**config.mk**
```make
export PLATFORM = asap7
export DESIGN_NAME = bridge_arbiter
export DESIGN_NICKNAME = d
export VERILOG_FILES = /design/src/rtl/bridge_arb_pkg.sv /design/src/rtl/bridge_arb_timer.sv /design/src/rtl/bridge_arbiter.sv
export SDC_FILE = /design/constraint.sdc
export NUM_CORES = 1
export LEC_CHECK = 0
export ABC_AREA = 1
export BUFFER_PORTS_ARGS = -buffer_cell BUFx2_ASAP7_75t_R
export CAP_MARGIN = 20
export CORE_MARGIN = 2
export CORE_UTILIZATION = 40
export CORNER = TC
export DETAILED_ROUTE_END_ITERATION = 10
export PLACE_DENSITY = 0.67
export SETUP_SLACK_MARGIN = 40.0
export SYNTH_ARGS = -nofsm -noshare
export SYNTH_HDL_FRONTEND = slang
export SYNTH_SLANG_ARGS = --single-unit
```
**constraint.sdc**
```tcl
# times in ps, capacitances in fF
create_clock -name clk_clk -period 240 [get_ports clk_clk]
set_input_delay 48 -clock clk_clk [delete_from_list [all_inputs] [get_ports clk_clk]]
set_output_delay 48 -clock clk_clk [all_outputs]
set_load 5 [all_outputs]
```
**src/rtl/bridge_arb_pkg.sv**
```systemverilog
// Shared types and constants for the two-master external bus bridge arbiter.
package bridge_arb_pkg;

  typedef enum logic [1:0] {
    IDLE = 2'd0,
    BUSY = 2'd1,
    DONE = 2'd2
  } arb_state_t;

  localparam int ADDR_W_DEF      = 11;
  localparam int DATA_W_DEF      = 16;
  localparam int BE_W_DEF        = 2;
  localparam int TIMEOUT_CYC_DEF = 255;

  localparam logic [15:0] TIMEOUT_DATA = 16'hDEAD;

endpackage

```
**src/rtl/bridge_arb_timer.sv**
```systemverilog
// Loadable down-counter with a terminal-count flag; watchdog for a stalled slave.
module bridge_arb_timer #(
  parameter int W = 8
) (
  input  logic         clk_sys,
  input  logic         rst_b,
  input  logic         load,
  input  logic         en,
  input  logic [W-1:0] load_val,
  output logic         tc
);

  logic [W-1:0] cnt;

  always_ff @(posedge clk_sys or negedge rst_b) begin
    if (!rst_b) begin
      cnt <= '0;
    end else if (load) begin
      cnt <= load_val;
    end else if (en && (cnt != '0)) begin
      cnt <= cnt - 1'b1;
    end
  end

  assign tc = en && (cnt == '0);

endmodule

```
**src/rtl/bridge_arbiter.sv**
```systemverilog
// Round-robin arbiter letting two bridge masters share one external slave.
// Optional watchdog abort is enabled by defining BRIDGE_ARB_TIMEOUT_EN.
//
// state | meaning
// IDLE  | no transaction; pick a winner among live requests
// BUSY  | slave request driven from latched registers, waiting for ack
// DONE  | completion; owner ack registered out, grant cleared
module bridge_arbiter
  import bridge_arb_pkg::*;
#(
  parameter int ADDR_W      = ADDR_W_DEF,
  parameter int DATA_W      = DATA_W_DEF,
  parameter int BE_W        = BE_W_DEF,
  parameter int TIMEOUT_CYC = TIMEOUT_CYC_DEF
) (
  input  logic              clk_clk,
  input  logic              reset_reset_n,
  input  logic [ADDR_W-1:0] m0_address,
  input  logic              m0_bus_enable,
  input  logic [BE_W-1:0]   m0_byte_enable,
  input  logic              m0_rw,
  input  logic [DATA_W-1:0] m0_write_data,
  output logic [DATA_W-1:0] m0_read_data,
  output logic              m0_acknowledge,
  output logic              m0_irq,
  input  logic [ADDR_W-1:0] m1_address,
  input  logic              m1_bus_enable,
  input  logic [BE_W-1:0]   m1_byte_enable,
  input  logic              m1_rw,
  input  logic [DATA_W-1:0] m1_write_data,
  output logic [DATA_W-1:0] m1_read_data,
  output logic              m1_acknowledge,
  output logic              m1_irq,
  output logic [ADDR_W-1:0] s_address,
  output logic [BE_W-1:0]   s_byte_enable,
  output logic              s_rw,
  output logic [DATA_W-1:0] s_write_data,
  output logic              s_bus_enable,
  input  logic [DATA_W-1:0] s_read_data,
  input  logic              s_acknowledge,
  input  logic              s_irq,
  output logic [1:0]        grant,
  output logic              timeout_err
);

  arb_state_t state, state_nxt;
  logic owner, last_grant;
  logic req0, req1;
  logic win_valid, win_id;
  logic complete, abort;
  logic tmr_tc;

  // A master whose ack is showing this cycle has not yet had a chance to drop
  // its request, so it is masked to avoid regranting a stale request.
  assign req0 = m0_bus_enable & ~m0_acknowledge;
  assign req1 = m1_bus_enable & ~m1_acknowledge;

  always_comb begin
    state_nxt = state;
    win_valid = 1'b0;
    win_id    = 1'b0;
    complete  = 1'b0;
    abort     = 1'b0;
    case (state)
      IDLE: begin
        if (req0 || req1) begin
          win_valid = 1'b1;
          win_id    = (req0 && req1) ? ~last_grant : req1;
          state_nxt = BUSY;
        end
      end
      BUSY: begin
        if (s_acknowledge) begin
          complete  = 1'b1;
          state_nxt = DONE;
        end else if (tmr_tc) begin
          abort     = 1'b1;
          state_nxt = DONE;
        end
      end
      DONE:    state_nxt = IDLE;
      default: state_nxt = IDLE;
    endcase
  end

  always_ff @(posedge clk_clk or negedge reset_reset_n) begin
    if (!reset_reset_n) begin
      state          <= IDLE;
      owner          <= 1'b0;
      last_grant     <= 1'b1;
      grant          <= 2'b00;
      s_address      <= '0;
      s_byte_enable  <= '0;
      s_rw           <= 1'b0;
      s_write_data   <= '0;
      s_bus_enable   <= 1'b0;
      m0_read_data   <= '0;
      m1_read_data   <= '0;
      m0_acknowledge <= 1'b0;
      m1_acknowledge <= 1'b0;
      m0_irq         <= 1'b0;
      m1_irq         <= 1'b0;
    end else begin
      state          <= state_nxt;
      m0_acknowledge <= 1'b0;
      m1_acknowledge <= 1'b0;
      m0_irq         <= s_irq;
      m1_irq         <= s_irq;
      if (win_valid) begin
        owner         <= win_id;
        grant         <= win_id ? 2'b10 : 2'b01;
        s_address     <= win_id ? m1_address : m0_address;
        s_byte_enable <= win_id ? m1_byte_enable : m0_byte_enable;
        s_rw          <= win_id ? m1_rw : m0_rw;
        s_write_data  <= win_id ? m1_write_data : m0_write_data;
        s_bus_enable  <= 1'b1;
      end
      if (complete || abort) begin
        s_bus_enable <= 1'b0;
        if (owner) m1_read_data <= complete ? s_read_data : DATA_W'(TIMEOUT_DATA);
        else       m0_read_data <= complete ? s_read_data : DATA_W'(TIMEOUT_DATA);
      end
      if (state == DONE) begin
        last_grant <= owner;
        grant      <= 2'b00;
        if (owner) m1_acknowledge <= 1'b1;
        else       m0_acknowledge <= 1'b1;
      end
    end
  end

`ifdef BRIDGE_ARB_TIMEOUT_EN
  localparam int TMR_W = $clog2(TIMEOUT_CYC + 1);

  logic timed_out;

  // Loaded with limit-1 so terminal count lands on the last allowed BUSY cycle.
  bridge_arb_timer #(.W(TMR_W)) u_timer (
    .clk_sys  (clk_clk),
    .rst_b    (reset_reset_n),
    .load     (win_valid),
    .en       (state == BUSY),
    .load_val (TMR_W'(TIMEOUT_CYC - 1)),
    .tc       (tmr_tc)
  );

  always_ff @(posedge clk_clk or negedge reset_reset_n) begin
    if (!reset_reset_n) begin
      timed_out   <= 1'b0;
      timeout_err <= 1'b0;
    end else begin
      timeout_err <= 1'b0;
      if (abort)          timed_out <= 1'b1;
      else if (win_valid) timed_out <= 1'b0;
      if (state == DONE)  timeout_err <= timed_out;
    end
  end
`else
  logic unused_timeout_cfg;
  assign unused_timeout_cfg = (TIMEOUT_CYC != 0);
  assign tmr_tc      = 1'b0;
  assign timeout_err = 1'b0;
`endif

endmodule
```
### Yosys cells after proc, flatten, opt, wreduce, memory -nomap -nowiden

Cells that the tools add are included.

| storage, ports and cells | value |
|---|---|
| input bits | 82 |
| output and inout port bits | 70 |
| flip-flop bits (word level) | 72 |

| operators by class | value |
|---|---|
| mux-type cells | 23 |
| bitwise operators | 6 |
| equality and inequality tests | 4 |
| reductions and logical operators | 8 |

Operators by type and width:

| operator | count |
|---|---|
| $mux 16 | 1 |
| $mux 1 | 14 |
| $mux 2 | 6 |
| $mux 11 | 1 |
| $reduce_and 2->1 | 3 |
| $ne 2x2->1 const B | 2 |
| $not 1->1 | 4 |
| $pmux 2 s2 | 1 |
| $reduce_bool 2->1 | 2 |
| $and 1x1->1 | 2 |
| $eq 2x1->1 const B | 1 |
| $eq 2x2->1 const B | 1 |
| $logic_not 2->1 | 1 |
| $logic_and 1x1->1 | 1 |
| $logic_or 1x1->1 | 1 |

### Logic depth before layout (Yosys ltp)

Gate-level depths: netlist of run 1.

| depth | value |
|---|---|
| depth after elaboration | 9 |
| depth in mapped cells | 7 |
| depth with buffers taken out | 5 |

### Worst setup path after synthesis of run 1

Ideal clock, no wire load.

| timing | value |
|---|---|
| kind | flip-flop to flip-flop |
| from | register state[1] |
| to | register s_write_data[11] |
| path slack | 17.1 ps |
| data arrival time | 198.0 ps |
| buffers on the path | 1 |
| required time | 215.2 ps |
| cell stages (with the launch flop) | 7 |
| period minus slack after synthesis | 222.9 ps |
| cells stage by stage | DFFASRHQNx1 NAND2x2 NOR2x1 NAND2x2 BUFx6f AOI21x1 AOI21x1 |

| on the way | value |
|---|---|
| cells in the longest elaborated chain, start to end | 3 |

Ends and longest elaborated chain:

| item | line | source |
|---|---|---|
| from (decl) | bridge_arbiter.sv:46 | `arb_state_t state, state_nxt;` |
| from (signal assigned) | bridge_arbiter.sv:104 | `state <= state_nxt;` |
| $logic_not 2->1 (*) | bridge_arbiter.sv:64 | `case (state)` |
| $mux 1 | bridge_arbiter.sv:64 |  |
| $mux 16 | bridge_arbiter.sv:115 | `s_write_data <= win_id ? m1_write_data : m0_write_data;` |
| to (signal assigned) | bridge_arbiter.sv:115 |  |
| to (decl) | bridge_arbiter.sv:37 | `output logic [DATA_W-1:0] s_write_data,` |

Every way passes the cells marked *; elsewhere a longest branch is shown, timed or not.
A chain may end at the register's enable or synchronous reset.

### Worst setup path after layout of run 1

| timing | value |
|---|---|
| from | register state[1] |
| to | register s_write_data[5] |

Same word-level chain as after synthesis.

==> summary.md, run 1 <==
| Metric | Value |
|---|---|
| Status | finished clean |
| FF/Latch Area | about 27 um2 |
| Fin crit period | ~230 ps |
| RR Endpoint | s_write_data[5] |
| Total track usage | 0.0709 |
| Row cnt | between 40 and 50 |
| Setup tns final | 0 ps |
| Via count | approximately 4.5k |
| Distinct cells, synth | 21 |
| RSZ-0062 raised after global routing | yes |
| Sequential share of power | 0.270 |
| Port bufs | 150 |
| Hold EP | s_address[7] |
| Root buf cell | BUFx4 |
| Starting DRT DRC Count | 49 |
| Largest cells by area after synthesis | DFFASRHQNx1, AOI21x1, NOR2x1 |
| Ys Warns | 1 |
| Num CTS Buffers | 9 |
| Max Cap Violations | 0 |
| Leakage | 65.2 nW |
| Post-synth top area cell | DFFASRHQNx1 |
| Max_slew headroom | 0.637 |
| Internal power | between 1 and 1.5 mW |
| DRC violations left | 0 |
| CP Capture Type | flop |
| Global placement routability congestion | between 0.5 and 0.6 |
| Seq/Total Area, Yosys | 0.495 |
| Critical Path Start Type | flop |
| Switching part of the total power | 0.429 |
| Die ar. | 248 um2 |
| Finish-stage setup viols | 0 |
| Yosys top cell area share | 0.495 |
| Initial Util | 0.417 |
| Clk pwr share | 0.091 |
| WS Path Type | reg2reg |
| Insertion delay to the later sink of the worst-skew pair | approximately 63 ps |
| Vias per inst | 5.58 |
| Reg clk slew, reported paths | ~23 ps |
| Least-Margin Pin Slew | between 100 and 150 ps |
| Average routed wire per standard cell | about 1.8 um |
| Diode count | 0 |
| # fillers | 691 |
| Reg2reg start | state[1] |
| Worst EP required | roughly 300 ps |
| Min-delay worst type | in2reg |
| First-pass GRT wire length | about 2.2 mm |
| Max Fclk | approximately 4300 MHz |
| Total power | around 2.5 mW |
| DPL Wire Length | 1.06 mm |
| CTS tree | done |
| Pre-CTS setup slack | between 7 and 8 ps |
| Fraction of layout cells with a size suffix above 1 | 0.448 |
| Final Max Tran Viols | 0 |
| CTS max path bufs | 2 |
| Final instance area | ~85 um2 |
| CTS sink count | 72 |
| Final Cycle Share | 0.965 |
| Power Dens Cells | roughly 30000 mW/mm2 |
| Min-Delay Path Depth | 3 |
| GR Overflow Total | 0 |
| Data arrival time of the worst path | 288 ps |
| Synthesized area per cell | 0.146 um2 |
| Die width | ~16 um |
| Drt first pass iters | 3 |
| Area growth syn-to-layout | 53.7% |
| Hold_sp | m0_address[7] |
| Cells after Synth | between 300 and 400 |
| Multi-input gate area | between 20 and 25 um2 |
| Chip Height | 15.7 um |
| Post-placement cell count | 677 |
| Final worst setup slack | a little over 8 ps |
| DRT Wirelength | 1.45 mm |
| Endpoints failing hold | 0 |
| FF-to-FF setup slack | between 8 and 9 ps |
| Maximum VDD drop | 0.00872 V |
| Final ANT Viol Nets | 0 |
| IO Pins | 152 |
| Skew final | 4.88 ps |
| Core area | 132 um2 |
| H-tree lvl count | 3 |
| Placement Cell Area | slightly above 70 um2 |
| Reg2reg path depth | 5 |
| Largest net degree at the start of global routing | 50 |
| CP max FO | 31 |
| Fin cells | 798 |
| Vias in the first global route | between 4k and 5k |
| Cell area after technology mapping | 55.2 um2 |
| Final layout net count | 791 |
| Synthesized flop and latch total | 72 |
| P_sw | 1.09 mW |
| Comb pwr share | 0.639 |
==> cell type report <==
class,instances,area share
sequential,72,0.322
tap,84,0.0289
clock inverter,2,0.00189
tie,73,0.0377
clock buffer,14,0.0175
inverter,74,0.0390
timing repair buffer,271,0.282
multi-input combinational,208,0.271
==> per-layer routing <==
metal  track usage  vias up  routed length, um
M7               0        -                  0
M6               0        0                  0
M5          0.0383        0                108
M4          0.0491       84                201
M3           0.127      282                642
M2           0.138     2358                495
M1               -     1732                  -
==> worst max-delay path, stage by stage (launching register included) <==
cell and delay, ps:
DFFASRHQNx1 79, NAND2x2 27, NOR2x2 20, AND2x6 42
NAND2x1 28, AOI21x1 14
==> state kept, by name (all words and copies together) (netlist names), 2 cells and up <==
| signal | flops |
|---|---|
| m0_read_data | 16 |
| m1_read_data | 16 |
| s_write_data | 16 |
| s_address | 11 |
| grant | 2 |
| s_byte_enable | 2 |
| state | 2 |
==> cells in the final DEF (no fill, tap or decap), drive strengths merged <==
cell type,instances
NAND2,40
BUF,285
OR2,1
TIEHI,72
AOI21,93
AND3,1
INV,76
DFFASRHQN,72
AO21,2
TIELO,1
AND2,1
OAI21,3
OR3,1
NOR2,61
NAND3,5
==> cells in the mapped netlist (all sizes together) <==
master / instances
AND2: 1
OR3: 1
NAND2: 40
NOR2: 61
TIEHI: 1
AOI21: 93
DFFASRHQN: 72
NAND3: 5
TIELO: 1
INV: 74
AND3: 1
AO21: 2
OAI21: 3
OR2: 1
BUF: 21
==> worst max-delay path by stage <==
| stage | startpoint | end | slack [ps] | cells after the start |
|---|---|---|---|---|
| finish | state[1] | s_write_data[5] | 8 | 5 |
| global route | state[1] | s_write_data[5] | -0.3 | 5 |
| CTS | state[1] | s_address[8] | 10 | 6 |
| detailed placement | state[0] | s_address[8] | 8 | 6 |
| global placement | state[1] | s_write_data[14] | 11 | 5 |
| floorplan | state[0] | grant[0] | 20 | 6 |
==> power groups by stage <==
stage | registers, mW | logic [mW] | clock network (mW)
after floorplan | 0.707 | 0.926 | 0
after global placement | 0.715 | 1.17 | 0
after global routing | 0.698 | 1.70 | 0.248
final | 0.688 | 1.63 | 0.231
after CTS | 0.687 | 1.51 | 0.237
after detailed placement | 0.719 | 1.18 | 0
==> logic make-up after synthesis <==
logic type / after synthesis / synth area share
AND/OR/NAND/NOR: 110 / 0.187
other: 2 / 0.00159
flip-flops: 72 / 0.495
buffers and inverters: 95 / 0.111
AO/OA/AOI/OAI: 98 / 0.206
==> per-stage QoR <==
stage / hold WS (ps) / utilization
after floorplan: 21.3 / -
after global placement: 53.5 / 0.544
after detailed placement: 53.5 / 0.544
after CTS: 1.67 / 0.613
after global routing: 0.145 / 0.641
final: 4.50 / 0.641
==> what timing repair did <==
action,in CTS,in global routing
endpoints found under the setup margin,135,136
cloned,3,2
setup buffers,63,28
resized for setup,82,20
pin swaps,6,5
hold buffers,4,5
hold endpoints to repair,3,6
Power figures use the tool's default switching activity.
==> run 2, diff against run 1 <==
- clock period: 240 -> 270 ps (I/O delays scaled with it)
==> summary.md, run 2 (synthesized netlist as in run 1, its figures left out) <==
| Metric | Value |
|---|---|
| Final worst setup slack | 35.8 ps (+27.5 ps) |
| Total track usage | 0.0658 (-0.00511) |
| Regs by FF count | m0_read_data x16, m1_read_data x16, s_write_data x16 |
| Reg clk slew, reported paths | 23 ps (about the same) |
| Worst path cell trace | NAND2x2, NOR2x2, NAND2x2, BUFx16f, AOI21x1, AOI21x1 |
| Via count | 4182 (-6.1%) |
| Finish-stage setup viols | 0 (unchanged) |
| CTS max path bufs | 2 (unchanged) |
| Reg2reg path depth | 6 (+1) |
| Maximum VDD drop | 0.00883 V (+1.3%) |
| Max_slew headroom | 0.753 (+0.116) |
| Most frequent cells in the layout | BUFx2, AOI21x1, BUFx3 |
| DRC violations left | 0 (unchanged) |
| Initial Util | 0.417 (unchanged) |
| Drt first pass iters | 4 (+1) |
| Max Fclk | 4270 MHz (-1.1%) |
| WS Path Type | reg2reg |
| Die width | 15.7 um (unchanged) |
| Skew final | 4.48 ps (-0.406 ps) |
| Power Dens Cells | 26600 mW/mm2 (-12%) |
| Average routed wire per standard cell | 1.84 um (+1.3%) |
| DPL Wire Length | 1.05 mm (-0.38%) |
| FF-to-FF setup slack | 36 ps (+27 ps) |
| Diode count | 0 (unchanged) |
| Vias in the first global route | 3970 (-10%) |
| Die ar. | 248 um2 (unchanged) |
| Hold WS | 6.36 ps (+1.86 ps) |
| CTS tree | done |
| CTS sink count | 72 (unchanged) |
| Insertion delay to the later sink of the worst-skew pair | 63 ps (about the same) |
| Critical Path Start Type | flop |
| Final layout net count | 732 (-7.5%) |
| Final Max Tran Viols | 0 (unchanged) |
| Status | finished clean |
| Fraction of layout cells with a size suffix above 1 | 0.381 (-0.0674) |
| IO Pins | 152 (unchanged) |
| Min-delay worst type | in2reg |
| CP Capture Type | flop |
| Hold_sp | s_irq |
| Most common cell after layout, fill and taps aside | BUFx2 |
| Area growth syn-to-layout | 42.2% |
| Fin crit period | 234 ps (+2.50 ps) |
| H-tree lvl count | 3 (unchanged) |
| RSZ-0062 raised after global routing | yes |
| Reg2reg start | state[0] |
| Chip Height | 15.7 um (unchanged) |
| Max Cap Violations | 0 (unchanged) |
| Data arrival time of the worst path | 278 ps (-10 ps) |
| CP max stage cell | DFFASRHQNx1 |
| Vias per inst | 5.67 (+1.5%) |
| Row cnt | 42 (unchanged) |
| GR Overflow Total | 0 (unchanged) |
| DRT Wirelength | 1.36 mm (-6.3%) |
| Worst EP required | 314 ps (+18 ps) |
| Root buf cell | BUFx4 |
| First-pass GRT wire length | 2.08 mm (-6.9%) |
| Leakage | 56.5 nW (-13%) |
| Crit path largest cell delay | 77 ps (-2 ps) |
| Final Cycle Share | 0.867 (-0.0980) |
| Starting DRT DRC Count | 74 (+51%) |
| Crit path from | state[0] |
| Post-placement cell count | 673 (-0.59%) |
| Cell class contributing the biggest share of worst-path delay | flip-flops |
| Min-Delay Path Depth | 2 (-1) |
| RR Endpoint | s_write_data[5] |
| Endpoints failing hold | 0 (unchanged) |
| Largest net degree at the start of global routing | 33 (-34%) |
| CP max FO | 16 (-48%) |
| Hold EP | m1_irq |
| Pre-CTS setup slack | 6.67 ps (-1.09 ps) |
| Num CTS Buffers | 9 (unchanged) |
| Global placement routability congestion | 0.549 (-1.2%) |
| Worst path bufs/invs | 1 (+1) |
| Least-Margin Pin Slew | 78.9 ps (-37.2 ps) |
| Core area | 132 um2 (unchanged) |
| Final ANT Viol Nets | 0 (unchanged) |
| Setup tns final | 0 ps (unchanged) |
| Fin cells | 738 (-7.5%) |
| Port bufs | 150 (unchanged) |
run 2: repair_timing:
action | 4_1_cts | 5_1_grt
hold buffers | 2 | 0
resized for setup | 16 | 61
cloned | 0 | 2
endpoints found under the hold margin | 10 | 0
setup endpoints to repair | 63 | 111
pin swaps | 2 | 5
setup buffers | 12 | 34
run 2: worst max-delay path by stage:
stage / to / slack (ps) / cells after the start
detailed placement: s_address[0] / 7 / 5
CTS: m0_acknowledge / 34 / 2
finish: s_write_data[5] / 36 / 6
floorplan: s_write_data[11] / 47 / 6
global placement: s_write_data[12] / 15 / 5
global route: m1_acknowledge / 28 / 2
run 2: stage by stage:
| stage | total power, mW | util | area, um2 |
|---|---|---|---|
| 2_1_floorplan | 1.43 | - | 58.3 |
| 3_3_place_gp | 1.65 | 0.531 | 70.3 |
| 3_5_place_dp | 1.66 | 0.531 | 70.3 |
| 4_1_cts | 1.93 | 0.558 | 73.7 |
| 5_1_grt | 2.17 | 0.593 | 78.5 |
| 6_report | 2.08 | 0.593 | 78.5 |
run 2: where the power goes:
group	switching (mW)	total [mW]	internal [mW]
sequential	0.0768	0.616	0.539
combinational	0.743	1.24	0.501
clock	0.107	0.222	0.115
total	0.927	2.08	1.16
run 2: area by class of cell:
| type | count | area, um2 |
|---|---|---|
| fill | 737 | 53.8 |
| sequential | 72 | 27.3 |
| multi-input combinational | 208 | 22.2 |
| timing repair buffer | 212 | 18.2 |
| inverter | 74 | 3.34 |
| tie | 73 | 3.19 |
| tap | 84 | 2.45 |
| clock buffer | 14 | 1.68 |
| clock inverter | 1 | 0.0875 |
run 2: worst register-to-register path: cells and delay by family, from the launching register on:
kind                   cells  stage delay, ps
buffers and inverters      1              27
and+or+nand+nor            3              73
DFF                        1              77
AOI/OAI and AO/OA          2              40
run 2: layer usage:
metal | routed length [um] | vias to the layer above | global-route usage | share of wire
M7 | 0 | - | 0 | 0
M4 | 208 | 78 | 0.0483 | 0.15
M5 | 82 | 0 | 0.0306 | 0.060
M1 | - | 1614 | - | -
M3 | 587 | 297 | 0.114 | 0.43
M2 | 478 | 2193 | 0.135 | 0.35
M6 | 0 | 0 | 0 | 0
==> run 3, diff against run 2 <==
- CORE_UTILIZATION: 40 -> 56
- PLACE_DENSITY: 0.67 -> 0.88
==> summary.md, run 3 (synthesized netlist as in run 1, its figures left out) <==
| Metric | Value |
|---|---|
| Switching part of the total power | 0.452 (+0.00665) |
| CTS tree | done |
| P_sw | 0.994 mW (+7.2%) |
| Max Cap Violations | 0 (unchanged) |
| IO Pins | 152 (unchanged) |
| Reg clk slew, reported paths | 39 ps (+16 ps) |
| Die width | 13.9 um (-12%) |
| Fraction of layout cells with a size suffix above 1 | 0.456 (+0.0749) |
| Final Cycle Share | 0.890 (+0.0228) |
| Fin crit period | 240 ps (+6.15 ps) |
| Via count | 4580 (+9.5%) |
| Final Max Tran Viols | 0 (unchanged) |
| Area growth syn-to-layout | 50.5% |
| Initial Util | 0.578 (+0.160) |
| Finish-stage setup viols | 0 (unchanged) |
| RSZ-0062 raised after global routing | yes |
| Largest net degree at the start of global routing | 34 (+3.0%) |
| FF-to-FF setup slack | 30 ps (-6 ps) |
| Starting DRT DRC Count | 72 (-2.7%) |
| Maximum VDD drop | 0.0112 V (+27%) |
| Max Fclk | 4160 MHz (-2.6%) |
| Diode count | 0 (unchanged) |
| Endpoints failing hold | 0 (unchanged) |
| Most common cell after layout, fill and taps aside | BUFx3 |
| Drt first pass iters | 4 (unchanged) |
| Skew final | 6.38 ps (+1.91 ps) |
| Worst EP required | 314 ps (about the same) |
| Global placement routability congestion | 0.542 (-1.2%) |
| Final ANT Viol Nets | 0 (unchanged) |
| Port bufs | 150 (unchanged) |
| DRT Wirelength | 1.59 mm (+17%) |
| Leakage | 63.6 nW (+13%) |
| Internal power | 1.21 mW (+4.4%) |
| Power Dens Cells | 26500 mW/mm2 (-0.19%) |
| Fin cells | 759 (+2.8%) |
| Max_slew headroom | 0.609 (-0.145) |
| Clk pwr share | 0.085 (-0.022) |
| Sequential share of power | 0.282 (-0.014) |
| Post-placement cell count | 659 (-2.1%) |
| CP max FO | 16 (unchanged) |
| Insertion delay to the later sink of the worst-skew pair | 63 ps (about the same) |
| Data arrival time of the worst path | 285 ps (+7 ps) |
| Root buf cell | BUFx2 |
| Critical Path Start Type | flop |
| Chip Height | 13.9 um (-12%) |
| CTS max path bufs | 2 (unchanged) |
| Regs by FF count | m0_read_data x16, m1_read_data x16, s_write_data x16 |
| Die ar. | 194 um2 (-22%) |
| WS Path Type | reg2reg |
| Core area | 95.5 um2 (-28%) |
| Vias in the first global route | 4149 (+4.5%) |
| Most frequent cells in the layout | BUFx3, BUFx2, AOI21x1 |
| Average routed wire per standard cell | 2.09 um (+14%) |
| DPL Wire Length | 1.01 mm (-4.4%) |
| CP Capture Type | flop |
| Min-delay worst type | in2reg |
| Total track usage | 0.0838 (+0.0180) |
| DRC violations left | 0 (unchanged) |
| Comb pwr share | 0.634 (+0.037) |
| Vias per inst | 6.03 (+6.5%) |
| Num CTS Buffers | 9 (unchanged) |
| Least-Margin Pin Slew | 125 ps (+46.3 ps) |
| Status | finished clean |
| First-pass GRT wire length | 2.13 mm (+2.1%) |
| CTS sink count | 72 (unchanged) |
| Row cnt | 36 (-14%) |
| GR Overflow Total | 0 (unchanged) |
| Final layout net count | 764 (+4.4%) |
| Setup tns final | 0 ps (unchanged) |
| H-tree lvl count | 3 (unchanged) |
run 3: cell types whose count changed in the layout (fill, tap and decap cells not counted), sizes merged:
cell / previous run / this run
BUF: 226 / 256
INV: 75 / 78
run 3: final timing paths:
path,depth (start not counted),start,to
worst max-delay path,6,state[1],s_write_data[4]
worst min-delay path,3,m1_rw,s_rw
worst max register to register,6,state[1],s_write_data[4]
worst min register to register,1,grant[1],grant[1]
max in group asynchronous,3,reset_reset_n,s_write_data[1]
min in group asynchronous,2,reset_reset_n,m1_read_data[10]
run 3: critical path, cell delays in order (launching register included):
cell         delay, ps
DFFASRHQNx1         84
NAND2x2             30
NOR2x2              20
NAND2x2             23
BUFx16f             26
AOI21x1             15
AOI21x1             13
run 3: repair_timing:
item	CTS	global route
setup endpoints to repair	107	133
setup buffers	39	33
pin swaps	4	3
hold endpoints to repair	2	6
resized for setup	25	120
cloned	2	3
hold buffers	3	4
run 3: area by class of cell:
type,count,area [um2]
fill,380,12.5
sequential,72,27.3
tap,72,2.10
clock inverter,4,0.321
timing repair buffer,244,21.8
tie,73,3.19
inverter,74,3.41
multi-input combinational,208,23.8
clock buffer,12,1.11
run 3: layer usage:
layer / track usage / wire length [um]
M2: 0.166 / 484
M3: 0.160 / 795
M4: 0.0548 / 236
M5: 0.0331 / 73
M6: 0 / 0
M7: 0 / 0
run 3: power groups by stage:
stage / sequential (mW) / combinational (mW) / clock [mW]
2_1_floorplan: 0.628 / 0.799 / 0
3_3_place_gp: 0.635 / 0.998 / 0
3_5_place_dp: 0.639 / 1.01 / 0
4_1_cts: 0.610 / 1.17 / 0.184
5_1_grt: 0.628 / 1.45 / 0.195
6_report: 0.620 / 1.39 / 0.187
run 3: stage by stage:
step | hold slack, ps | setup WS, ps | area, um2 | util | total power, mW
floorplan | 27.3 | 47.1 | 58.3 | - | 1.43
global placement | 56.6 | 32.1 | 69.7 | 0.730 | 1.63
detailed placement | 57.7 | 26.5 | 69.7 | 0.730 | 1.65
CTS | 1.48 | 32.6 | 75.8 | 0.793 | 1.97
global route | 0.757 | 20.7 | 83.0 | 0.869 | 2.28
finish | 2.85 | 29.6 | 83.0 | 0.869 | 2.20
